--- src/rtl/uart_cfg_core.sv ---
// Full-duplex UART with configurable data width, parity and stop bits.
// TX and RX share one 16x tick divider but are otherwise independent.
`timescale 1ns/1ps
module uart_cfg_core #(
    parameter int CLOCK_FREQ = 50000000,
    parameter int BAUD_RATE  = 9600,
    parameter int DATA_BITS  = 8,
    parameter int PARITY     = 0,
    parameter int STOP_BITS  = 1
) (
    input  logic                 clk,
    input  logic                 rst,
    input  logic [DATA_BITS-1:0] tx_data_in,
    input  logic                 start_tx,
    output logic                 tx_busy,
    output logic                 tx_done,
    output logic                 tx,
    input  logic                 rx,
    output logic [DATA_BITS-1:0] rx_data_out,
    output logic                 rx_valid,
    input  logic                 rx_ack,
    output logic                 rx_done,
    output logic                 parity_err,
    output logic                 frame_err,
    output logic                 overrun_err
);

    localparam int         DIV_RAW    = CLOCK_FREQ / (BAUD_RATE * 16);
    localparam int         DIV        = (DIV_RAW < 1) ? 1 : DIV_RAW;
    localparam int         DIV_W      = (DIV > 1) ? $clog2(DIV) : 1;
    localparam logic [4:0] STOP_LAST  = 5'(STOP_BITS * 16 - 1);
    localparam logic [3:0] BIT_LAST   = 4'(DATA_BITS - 1);
    localparam bit         HAS_PARITY = (PARITY != 0);

    typedef enum logic [2:0] {TX_IDLE, TX_START, TX_DATA, TX_PARITY, TX_STOP} tx_state_t;
    typedef enum logic [2:0] {RX_IDLE, RX_START, RX_DATA, RX_PARITY, RX_STOP, RX_BREAK} rx_state_t;

    function automatic logic parity_of(input logic [DATA_BITS-1:0] d);
        parity_of = (PARITY == 1) ? ~^d : ^d;
    endfunction

    // ---------------- tick divider ----------------
    logic [DIV_W-1:0] r_div_cnt;
    logic             w_tick;

    assign w_tick = (r_div_cnt == DIV_W'(DIV - 1));

    // NOTE: sequential state always uses non-blocking assignments so every flop samples pre-edge values.
    always_ff @(posedge clk or posedge rst) begin
        if (rst)         r_div_cnt <= '0;
        else if (w_tick) r_div_cnt <= '0;
        else             r_div_cnt <= r_div_cnt + DIV_W'(1);
    end

    // ---------------- transmitter ----------------
    tx_state_t            r_tx_state, w_tx_next;
    logic [4:0]           r_tx_tick_cnt;
    logic [3:0]           r_tx_bit_cnt;
    logic [DATA_BITS-1:0] r_tx_shift;
    logic                 r_tx_par;
    logic                 r_tx, r_tx_busy, r_tx_done;
    logic                 w_tx_accept, w_tx_bit_end;

    // NOTE: every always_comb output gets a default first so no path can infer a latch.
    always_comb begin
        w_tx_next    = r_tx_state;
        w_tx_accept  = 1'b0;
        w_tx_bit_end = w_tick && (r_tx_tick_cnt == ((r_tx_state == TX_STOP) ? STOP_LAST : 5'd15));
        case (r_tx_state)
            TX_IDLE: begin
                if (start_tx) begin
                    w_tx_accept = 1'b1;
                    w_tx_next   = TX_START;
                end
            end
            TX_START:  if (w_tx_bit_end) w_tx_next = TX_DATA;
            TX_DATA: begin
                if (w_tx_bit_end && r_tx_bit_cnt == BIT_LAST)
                    w_tx_next = HAS_PARITY ? TX_PARITY : TX_STOP;
            end
            TX_PARITY: if (w_tx_bit_end) w_tx_next = TX_STOP;
            TX_STOP:   if (w_tx_bit_end) w_tx_next = TX_IDLE;
            default:   w_tx_next = TX_IDLE;
        endcase
    end

    always_ff @(posedge clk or posedge rst) begin
        if (rst) r_tx_state <= TX_IDLE;
        else     r_tx_state <= w_tx_next;
    end

    always_ff @(posedge clk or posedge rst) begin
        if (rst) begin
            r_tx_tick_cnt <= '0;
            r_tx_bit_cnt  <= '0;
            r_tx_shift    <= '0;
            r_tx_par      <= 1'b0;
            r_tx          <= 1'b1;
            r_tx_busy     <= 1'b0;
            r_tx_done     <= 1'b0;
        end else begin
            r_tx_done <= 1'b0;
            if (w_tx_accept) begin
                r_tx_shift    <= tx_data_in;
                r_tx_par      <= parity_of(tx_data_in);
                r_tx          <= 1'b0;
                r_tx_busy     <= 1'b1;
                r_tx_tick_cnt <= '0;
                r_tx_bit_cnt  <= '0;
            end else if (r_tx_state != TX_IDLE) begin
                if (w_tx_bit_end)  r_tx_tick_cnt <= '0;
                else if (w_tick)   r_tx_tick_cnt <= r_tx_tick_cnt + 5'd1;
                // The shifter always presents the next bit to send in bit 0.
                if (w_tx_bit_end) begin
                    case (r_tx_state)
                        TX_START: begin
                            r_tx       <= r_tx_shift[0];
                            r_tx_shift <= r_tx_shift >> 1;
                        end
                        TX_DATA: begin
                            r_tx_bit_cnt <= r_tx_bit_cnt + 4'd1;
                            if (r_tx_bit_cnt == BIT_LAST) begin
                                r_tx <= HAS_PARITY ? r_tx_par : 1'b1;
                            end else begin
                                r_tx       <= r_tx_shift[0];
                                r_tx_shift <= r_tx_shift >> 1;
                            end
                        end
                        TX_PARITY: r_tx <= 1'b1;
                        TX_STOP: begin
                            r_tx_done <= 1'b1;
                            r_tx_busy <= 1'b0;
                        end
                        default: ;
                    endcase
                end
            end
        end
    end

    assign tx      = r_tx;
    assign tx_busy = r_tx_busy;
    assign tx_done = r_tx_done;

    // ---------------- receiver ----------------
    rx_state_t            r_rx_state, w_rx_next;
    logic [1:0]           r_rx_sync;
    logic [3:0]           r_rx_tick_cnt;
    logic [3:0]           r_rx_bit_cnt;
    logic [DATA_BITS-1:0] r_rx_shift;
    logic                 r_rx_par_bit;
    logic [DATA_BITS-1:0] r_rx_data;
    logic                 r_rx_valid, r_rx_done, r_parity_err, r_frame_err, r_overrun_err;
    logic                 w_rx_line, w_rx_sample, w_rx_complete;

    assign w_rx_line   = r_rx_sync[1];
    assign w_rx_sample = w_tick && (r_rx_tick_cnt == ((r_rx_state == RX_START) ? 4'd7 : 4'd15));

    always_comb begin
        w_rx_next     = r_rx_state;
        w_rx_complete = 1'b0;
        case (r_rx_state)
            RX_IDLE:  if (!w_rx_line) w_rx_next = RX_START;
            RX_START: if (w_rx_sample) w_rx_next = w_rx_line ? RX_IDLE : RX_DATA;
            RX_DATA: begin
                if (w_rx_sample && r_rx_bit_cnt == BIT_LAST)
                    w_rx_next = HAS_PARITY ? RX_PARITY : RX_STOP;
            end
            RX_PARITY: if (w_rx_sample) w_rx_next = RX_STOP;
            RX_STOP: begin
                if (w_rx_sample) begin
                    w_rx_complete = 1'b1;
                    w_rx_next     = w_rx_line ? RX_IDLE : RX_BREAK;
                end
            end
            RX_BREAK: if (w_rx_line) w_rx_next = RX_IDLE;
            default:  w_rx_next = RX_IDLE;
        endcase
    end

    always_ff @(posedge clk or posedge rst) begin
        if (rst) r_rx_state <= RX_IDLE;
        else     r_rx_state <= w_rx_next;
    end

    always_ff @(posedge clk or posedge rst) begin
        if (rst) begin
            // Synchroniser resets to the idle-high level so reset release is not a start edge.
            r_rx_sync     <= 2'b11;
            r_rx_tick_cnt <= '0;
            r_rx_bit_cnt  <= '0;
            r_rx_shift    <= '0;
            r_rx_par_bit  <= 1'b0;
            r_rx_data     <= '0;
            r_rx_valid    <= 1'b0;
            r_rx_done     <= 1'b0;
            r_parity_err  <= 1'b0;
            r_frame_err   <= 1'b0;
            r_overrun_err <= 1'b0;
        end else begin
            r_rx_sync <= {r_rx_sync[0], rx};
            r_rx_done <= 1'b0;

            if (r_rx_state == RX_IDLE || r_rx_state == RX_BREAK) begin
                r_rx_tick_cnt <= '0;
                r_rx_bit_cnt  <= '0;
            end else if (w_rx_sample) begin
                r_rx_tick_cnt <= '0;
            end else if (w_tick) begin
                r_rx_tick_cnt <= r_rx_tick_cnt + 4'd1;
            end

            if (r_rx_state == RX_DATA && w_rx_sample) begin
                r_rx_shift   <= {w_rx_line, r_rx_shift[DATA_BITS-1:1]};
                r_rx_bit_cnt <= r_rx_bit_cnt + 4'd1;
            end
            if (r_rx_state == RX_PARITY && w_rx_sample)
                r_rx_par_bit <= w_rx_line;

            // An ack in the completion cycle consumes the old word, so no overrun.
            if (w_rx_complete) begin
                r_rx_data     <= r_rx_shift;
                r_parity_err  <= HAS_PARITY && (r_rx_par_bit != parity_of(r_rx_shift));
                r_frame_err   <= !w_rx_line;
                r_rx_done     <= 1'b1;
                r_rx_valid    <= 1'b1;
                r_overrun_err <= !rx_ack && (r_rx_valid || r_overrun_err);
            end else if (rx_ack && r_rx_valid) begin
                r_rx_valid    <= 1'b0;
                r_overrun_err <= 1'b0;
            end
        end
    end

    assign rx_data_out = r_rx_data;
    assign rx_valid    = r_rx_valid;
    assign rx_done     = r_rx_done;
    assign parity_err  = r_parity_err;
    assign frame_err   = r_frame_err;
    assign overrun_err = r_overrun_err;

endmodule

--- config.mk ---
export PLATFORM = asap7
export DESIGN_NAME = uart_cfg_core
export DESIGN_NICKNAME = d
export VERILOG_FILES = /design/src/rtl/uart_cfg_core.sv
export SDC_FILE = /design/constraint.sdc
export NUM_CORES = 1
export LEC_CHECK = 0
export BUFFER_PORTS_ARGS = -buffer_cell BUFx2_ASAP7_75t_R
export CORE_MARGIN = 1
export CORE_UTILIZATION = 54
export CORNER = TC
export CTS_CLUSTER_DIAMETER = 40
export DETAILED_ROUTE_END_ITERATION = 8
export PLACE_DENSITY = 0.77
export SETUP_SLACK_MARGIN = 20.0
export SLEW_MARGIN = 20
export SYNTH_ARGS = -nofsm -noshare
export SYNTH_HDL_FRONTEND = slang
export SYNTH_SLANG_ARGS = --single-unit
--- constraint.sdc ---
# times in ps, capacitances in fF
create_clock -name clk -period 270 [get_ports clk]
set_input_delay 27 -clock clk [delete_from_list [all_inputs] [get_ports clk]]
set_output_delay 27 -clock clk [all_outputs]
set_load 5 [all_outputs]
Word level (Yosys, flattened, before mapping)
Cells that the tools add are included.

Input port bits: 13. Memory bits (writable): 0. Output and inout bits: 16. Register bits: 65. Latch bits: 0. ROM bits: 0. Memories: 0. Logic and storage cells: 136.

Divide/modulo/power cells: 0. $lt $le $gt $ge: 0. Multipliers: 0. Shift operators: 0. Muxes and demuxes: 56. Reductions and logical operators: 31. Equality and inequality tests: 26. $add $sub $neg: 5. Bitwise gates (word level): 0.

Operators with widths (count): two-way mux 4 bit (10); two-way mux 3 bit (12); two-way mux 8 bit (4); inequality test 2 bit, second input constant (11); two-way mux 1 bit (20); two-way mux 5 bit (4); one-hot mux 3 bit (6 select lines) (1); one-hot mux 8 bit (2 select lines) (1); one-hot mux 3 bit (5 select lines) (1); adder 4 x 1 -> 4 bit, second input constant (3); == test 3 x 2 -> 1 bit, second input constant (4); nonzero test 2 bit (6); nonzero test 3 bit (4); adder 9 x 1 -> 9 bit, second input constant (1); == test 3 bit, second input constant (3); == test 9 bit, second input constant (1); two-way mux 9 bit (1); AND reduction 3 bit (3); == test 4 x 3 -> 1 bit, second input constant (2); logical AND 1 bit (7); == test 3 x 1 -> 1 bit, second input constant (2); logical NOT 3 bit (2); AND reduction 6 bit (1); adder 5 x 1 -> 5 bit, second input constant (1); other kinds (11) (13).

Depth between registers and ports, before layout
Word-level depth: 7. Depth in mapped cells: 8. Gate-level depth less buffers: 5.

Least setup slack after synthesis
Ideal clock, no wire load.

Path type: flip-flop to flip-flop. Start: reg r_tx_tick_cnt[1]. End: reg r_tx_shift[7]. Arrival: 289.7 ps. Setup slack: -28.1 ps. Cell stages (with the launch flop): 8. Buffers on the path: 2. Required time: 261.6 ps. Clock period less this slack: 298.1 ps. Path through: DFFASRHQNx1 -> OR3x1 -> OR3x1 -> OR4x1 -> BUFx6f -> BUFx12f -> OA211x2 -> AO21x2.

Cells in the longest elaborated chain, start to end: 4.

RTL lines: from (decl) (RTL line 57) `logic [4:0] r_tx_tick_cnt;`; from (signal assigned) (RTL line 112) `else if (w_tick) r_tx_tick_cnt <= r_tx_tick_cnt + 5'd1;`; == test 5 x 4 -> 1 bit (RTL line 68) `w_tx_bit_end = w_tick && (r_tx_tick_cnt == ((r_tx_state == TX_STOP) ? STOP_LAST : 5'd15));`; logical AND 1 bit (RTL line 68); nonzero test 2 bit (no source line); AND reduction 4 bit (no source line); to (signal assigned) (RTL line 104) `r_tx_shift <= tx_data_in;`; to (signal assigned) (RTL line 118) `r_tx_shift <= r_tx_shift >> 1;`; to (signal assigned) (RTL line 126) `r_tx_shift <= r_tx_shift >> 1;`; to (decl) (RTL line 59) `logic [DATA_BITS-1:0] r_tx_shift;`.

No other way between the ends. A chain may end at the register's enable or synchronous reset.

Final worst setup path
Same ends and word-level chain as after synthesis.

==> results by group <==
Logic synthesis
  • Post-synthesis sequential area ratio: roughly half
  • Top FF cell, synth: DFFASRHQNx1
  • Seq cells post-synth: between 60 and 70
  • Asr flop ratio synth: between 90% and 100%
  • Top post-synthesis cells by area: DFFASRHQNx1 49%, AND2x2 4.5%, NAND2x1 4.3%
  • Ys Warns: 1
  • Synth top cells by count: 65 x DFFASRHQNx1, 47 x INVx1, 26 x AND2x2
  • Share of the synthesized area in the top cell type: between 40% and 50%
  • Area leader, netlist: DFFASRHQNx1
  • Post-Synthesis Cells: approximately 340
  • Avg Cell Area, Syn: about 0.15 sq um
  • Post-synth cell types: 34
  • Synthesized area: between 50 and 60 sq um
  • Top-count cell post-synth: DFFASRHQNx1

Timing
  • Finish-stage setup viols: 16
  • Final Hold Fails: 0
  • Post-route minimum period: ~280 ps
  • Fin Setup TNS: -49.6 ps
  • Slew Limit Headroom: between 40% and 50%
  • Worst Skew: approximately 6.9 ps
  • RSZ-0062 raised after global routing: yes
  • Final Cycle Share: 103%
  • Fin. max-slew vios: 0
  • Worst-margin pin slew: between 150 and 200 ps
  • Post-route setup slack: -7.41 ps
  • Max Freq: approximately 3600 MHz

Cells and area
  • Ant. Diodes: 0
  • Nets: 529
  • Post-Layout Cell Count: 591
  • Fin area: approximately 67 sq um
  • Layout area overhead: 33.5%
  • Share of layout cells above drive strength 1: between 40% and 50%
  • Fill count: 431

Flow run
  • Max-Cap Viols: 0

Placed design
  • Cell total after placement: between 500 and 600
  • Placed cell area: about 61 sq um
  • Place WS: -4.65 ps
  • IO buf count: 27
  • Routability Congestion: roughly 0.56
  • Hpwl dp: between 600 and 700 microns

Worst setup path
  • Critical path type: reg -> reg
  • Startpoint Class: register
  • Worst Path Arrival: roughly 340 ps
  • CP required: 332 ps
  • Crit-path max FO: 17
  • Crit end category: register

GRT
  • Overflow after GRT: 0
  • First-pass GRT wire length: about 1600 microns
  • Pin count of the biggest net entering global routing: 33
  • Vias in the first global route: around 3600
  • All-layer global routing usage: about 9%

Outcome
  • Status: finished with violations
  • Failing checks: negative setup slack

Drt
  • DRC Markers: 0
  • Via count: approximately 3700
  • Vias per inst: about 6.3
  • DR iter-0 viols: between 50 and 60
  • DR pass1 iterations: 4
  • Drt wl/cell: 1.55 microns
  • Post-Route WL: about 920 microns
  • Antenna-violating nets left: 0

Clock network
  • Total CTS buffers: 9
  • CTS Sinks: between 60 and 70
  • H-tree levels: 3
  • Clock Path Buffers: 2
  • Root Driver: BUFx2
  • Clock Latency Late Sink: ~66 ps
  • CTS tree: built
  • Clk pin slew, worst setup/hold paths: between 30 and 40 ps

Floorplan
  • Num rows: 35
  • IO Count: 29
  • Die area: about 140 sq um
  • Core area: 90.8 sq um
  • Die Wd: between 10 and 15 microns
  • Chip Height: between 10 and 15 microns
  • Starting density of the core: ~56%

Pwr
  • Power Dens Cells: ~5500 nW/um^2
  • P_leak: 0.0636 uW
  • PnR Total Power: 370 uW
  • Maximum vdd drop: 2.04 mV

Hold path
  • Worst Hold Class: in -> reg
[cells in the final DEF (no fill, tap or decap), drive strengths merged, types with 9 or more instances in the layout]
cell type  count
DFFASRHQN     65
AOI21         15
OR4           10
OA21          14
TIEHI         65
AO21          11
INV           52
OAI21         16
BUF          131
AND2          26
AND3          17
OR3           14
AO32           9
NAND2         25
[area by class of cell]
class / instances / area, sq um / share of cell area (%)
clock inverter: 6 / 0.802 / 1.19
sequential: 65 / 24.6 / 36.5
tap: 70 / 2.04 / 3.03
clock buffer: 10 / 0.860 / 1.28
tie: 66 / 2.89 / 4.28
inverter: 47 / 2.10 / 3.11
timing repair buffer: 121 / 10.5 / 15.5
multi-input combinational: 206 / 23.6 / 35.0
[flip-flops by register name (all words and copies together) (netlist names), 4 cells and up]
| name | flops |
|---|---|
| r_tx_shift | 8 |
| r_div_cnt | 9 |
| r_rx_bit_cnt | 4 |
| r_rx_tick_cnt | 4 |
| r_tx_tick_cnt | 5 |
| rx_data_out | 8 |
| r_tx_bit_cnt | 4 |
| r_rx_shift | 8 |
[metal layers]
metal	wire length, microns	track usage [%]
M7	0	0
M6	0	0
M5	29	2.75
M4	60	1.77
M3	480	18.6
M2	345	19.5
[report_power, final]
part	internal [uW]	switching [uW]
registers	163	0.750
clock network	62.3	118
logic	8.40	16.4
total	234	136
[stage by stage]
| step | utilization, % | hold WS [ps] |
|---|---|---|
| final | 74.2 | 6.52 |
| after global routing | 74.2 | 2.04 |
| after CTS | 73.4 | 4.54 |
| after detailed placement | 67.4 | 32.7 |
| after global placement | 67.4 | 32.5 |
| after floorplan | - | 16.6 |
[what timing repair did]
| item | 4_1_cts | 5_1_grt |
|---|---|---|
| hold buffers | 23 | 1 |
| gates resized for setup | 13 | 4 |
| gates cloned | 1 | 0 |
| pin swaps | 25 | 24 |
| setup buffers | 15 | 6 |
| endpoints found under the hold margin | 38 | 4 |
| endpoints found under the setup margin | 48 | 53 |
[critical path, stage by stage (launching register included)]
cell	delay, ps
DFFASRHQNx1	67
OR3x1	36
OR3x1	37
OR4x1	39
BUFx6f	26
OA211x2	39
AO21x2	25
[cell families (layout without fill, tap and decap cells)]
family                    count (synthesis)  count (layout)  synth area share [%]
and+or+nand+nor                         117             117                  21.5
AOI/OAI and AO/OA                        80              80                  19.3
DFF                                      65              65                  48.8
buffers and inverters                    63             184                  7.36
xor gates and xnor gates                  9               9                  2.86
other                                     2              66                 0.173
[final timing paths]
path,startpoint,to,slack [ps],cells past startpoint
max in group asynchronous,rst,r_tx_tick_cnt[4]$_DFFE_PP0P_,146,5
min,rx,r_rx_sync[0]$_DFF_PP1_,7,4
min in group asynchronous,rst,rx_data_out[5]$_DFFE_PP0P_,14,4
min reg2reg,r_rx_sync[0]$_DFF_PP1_,r_rx_sync[1]$_DFF_PP1_,45,1
max reg2reg,r_tx_tick_cnt[1]$_DFFE_PP0P_,r_tx_shift[7]$_DFFE_PP0P_,-7,6
max,r_tx_tick_cnt[1]$_DFFE_PP0P_,r_tx_shift[7]$_DFFE_PP0P_,-7,6
Note: power is estimated with default switching activity, not from simulation.
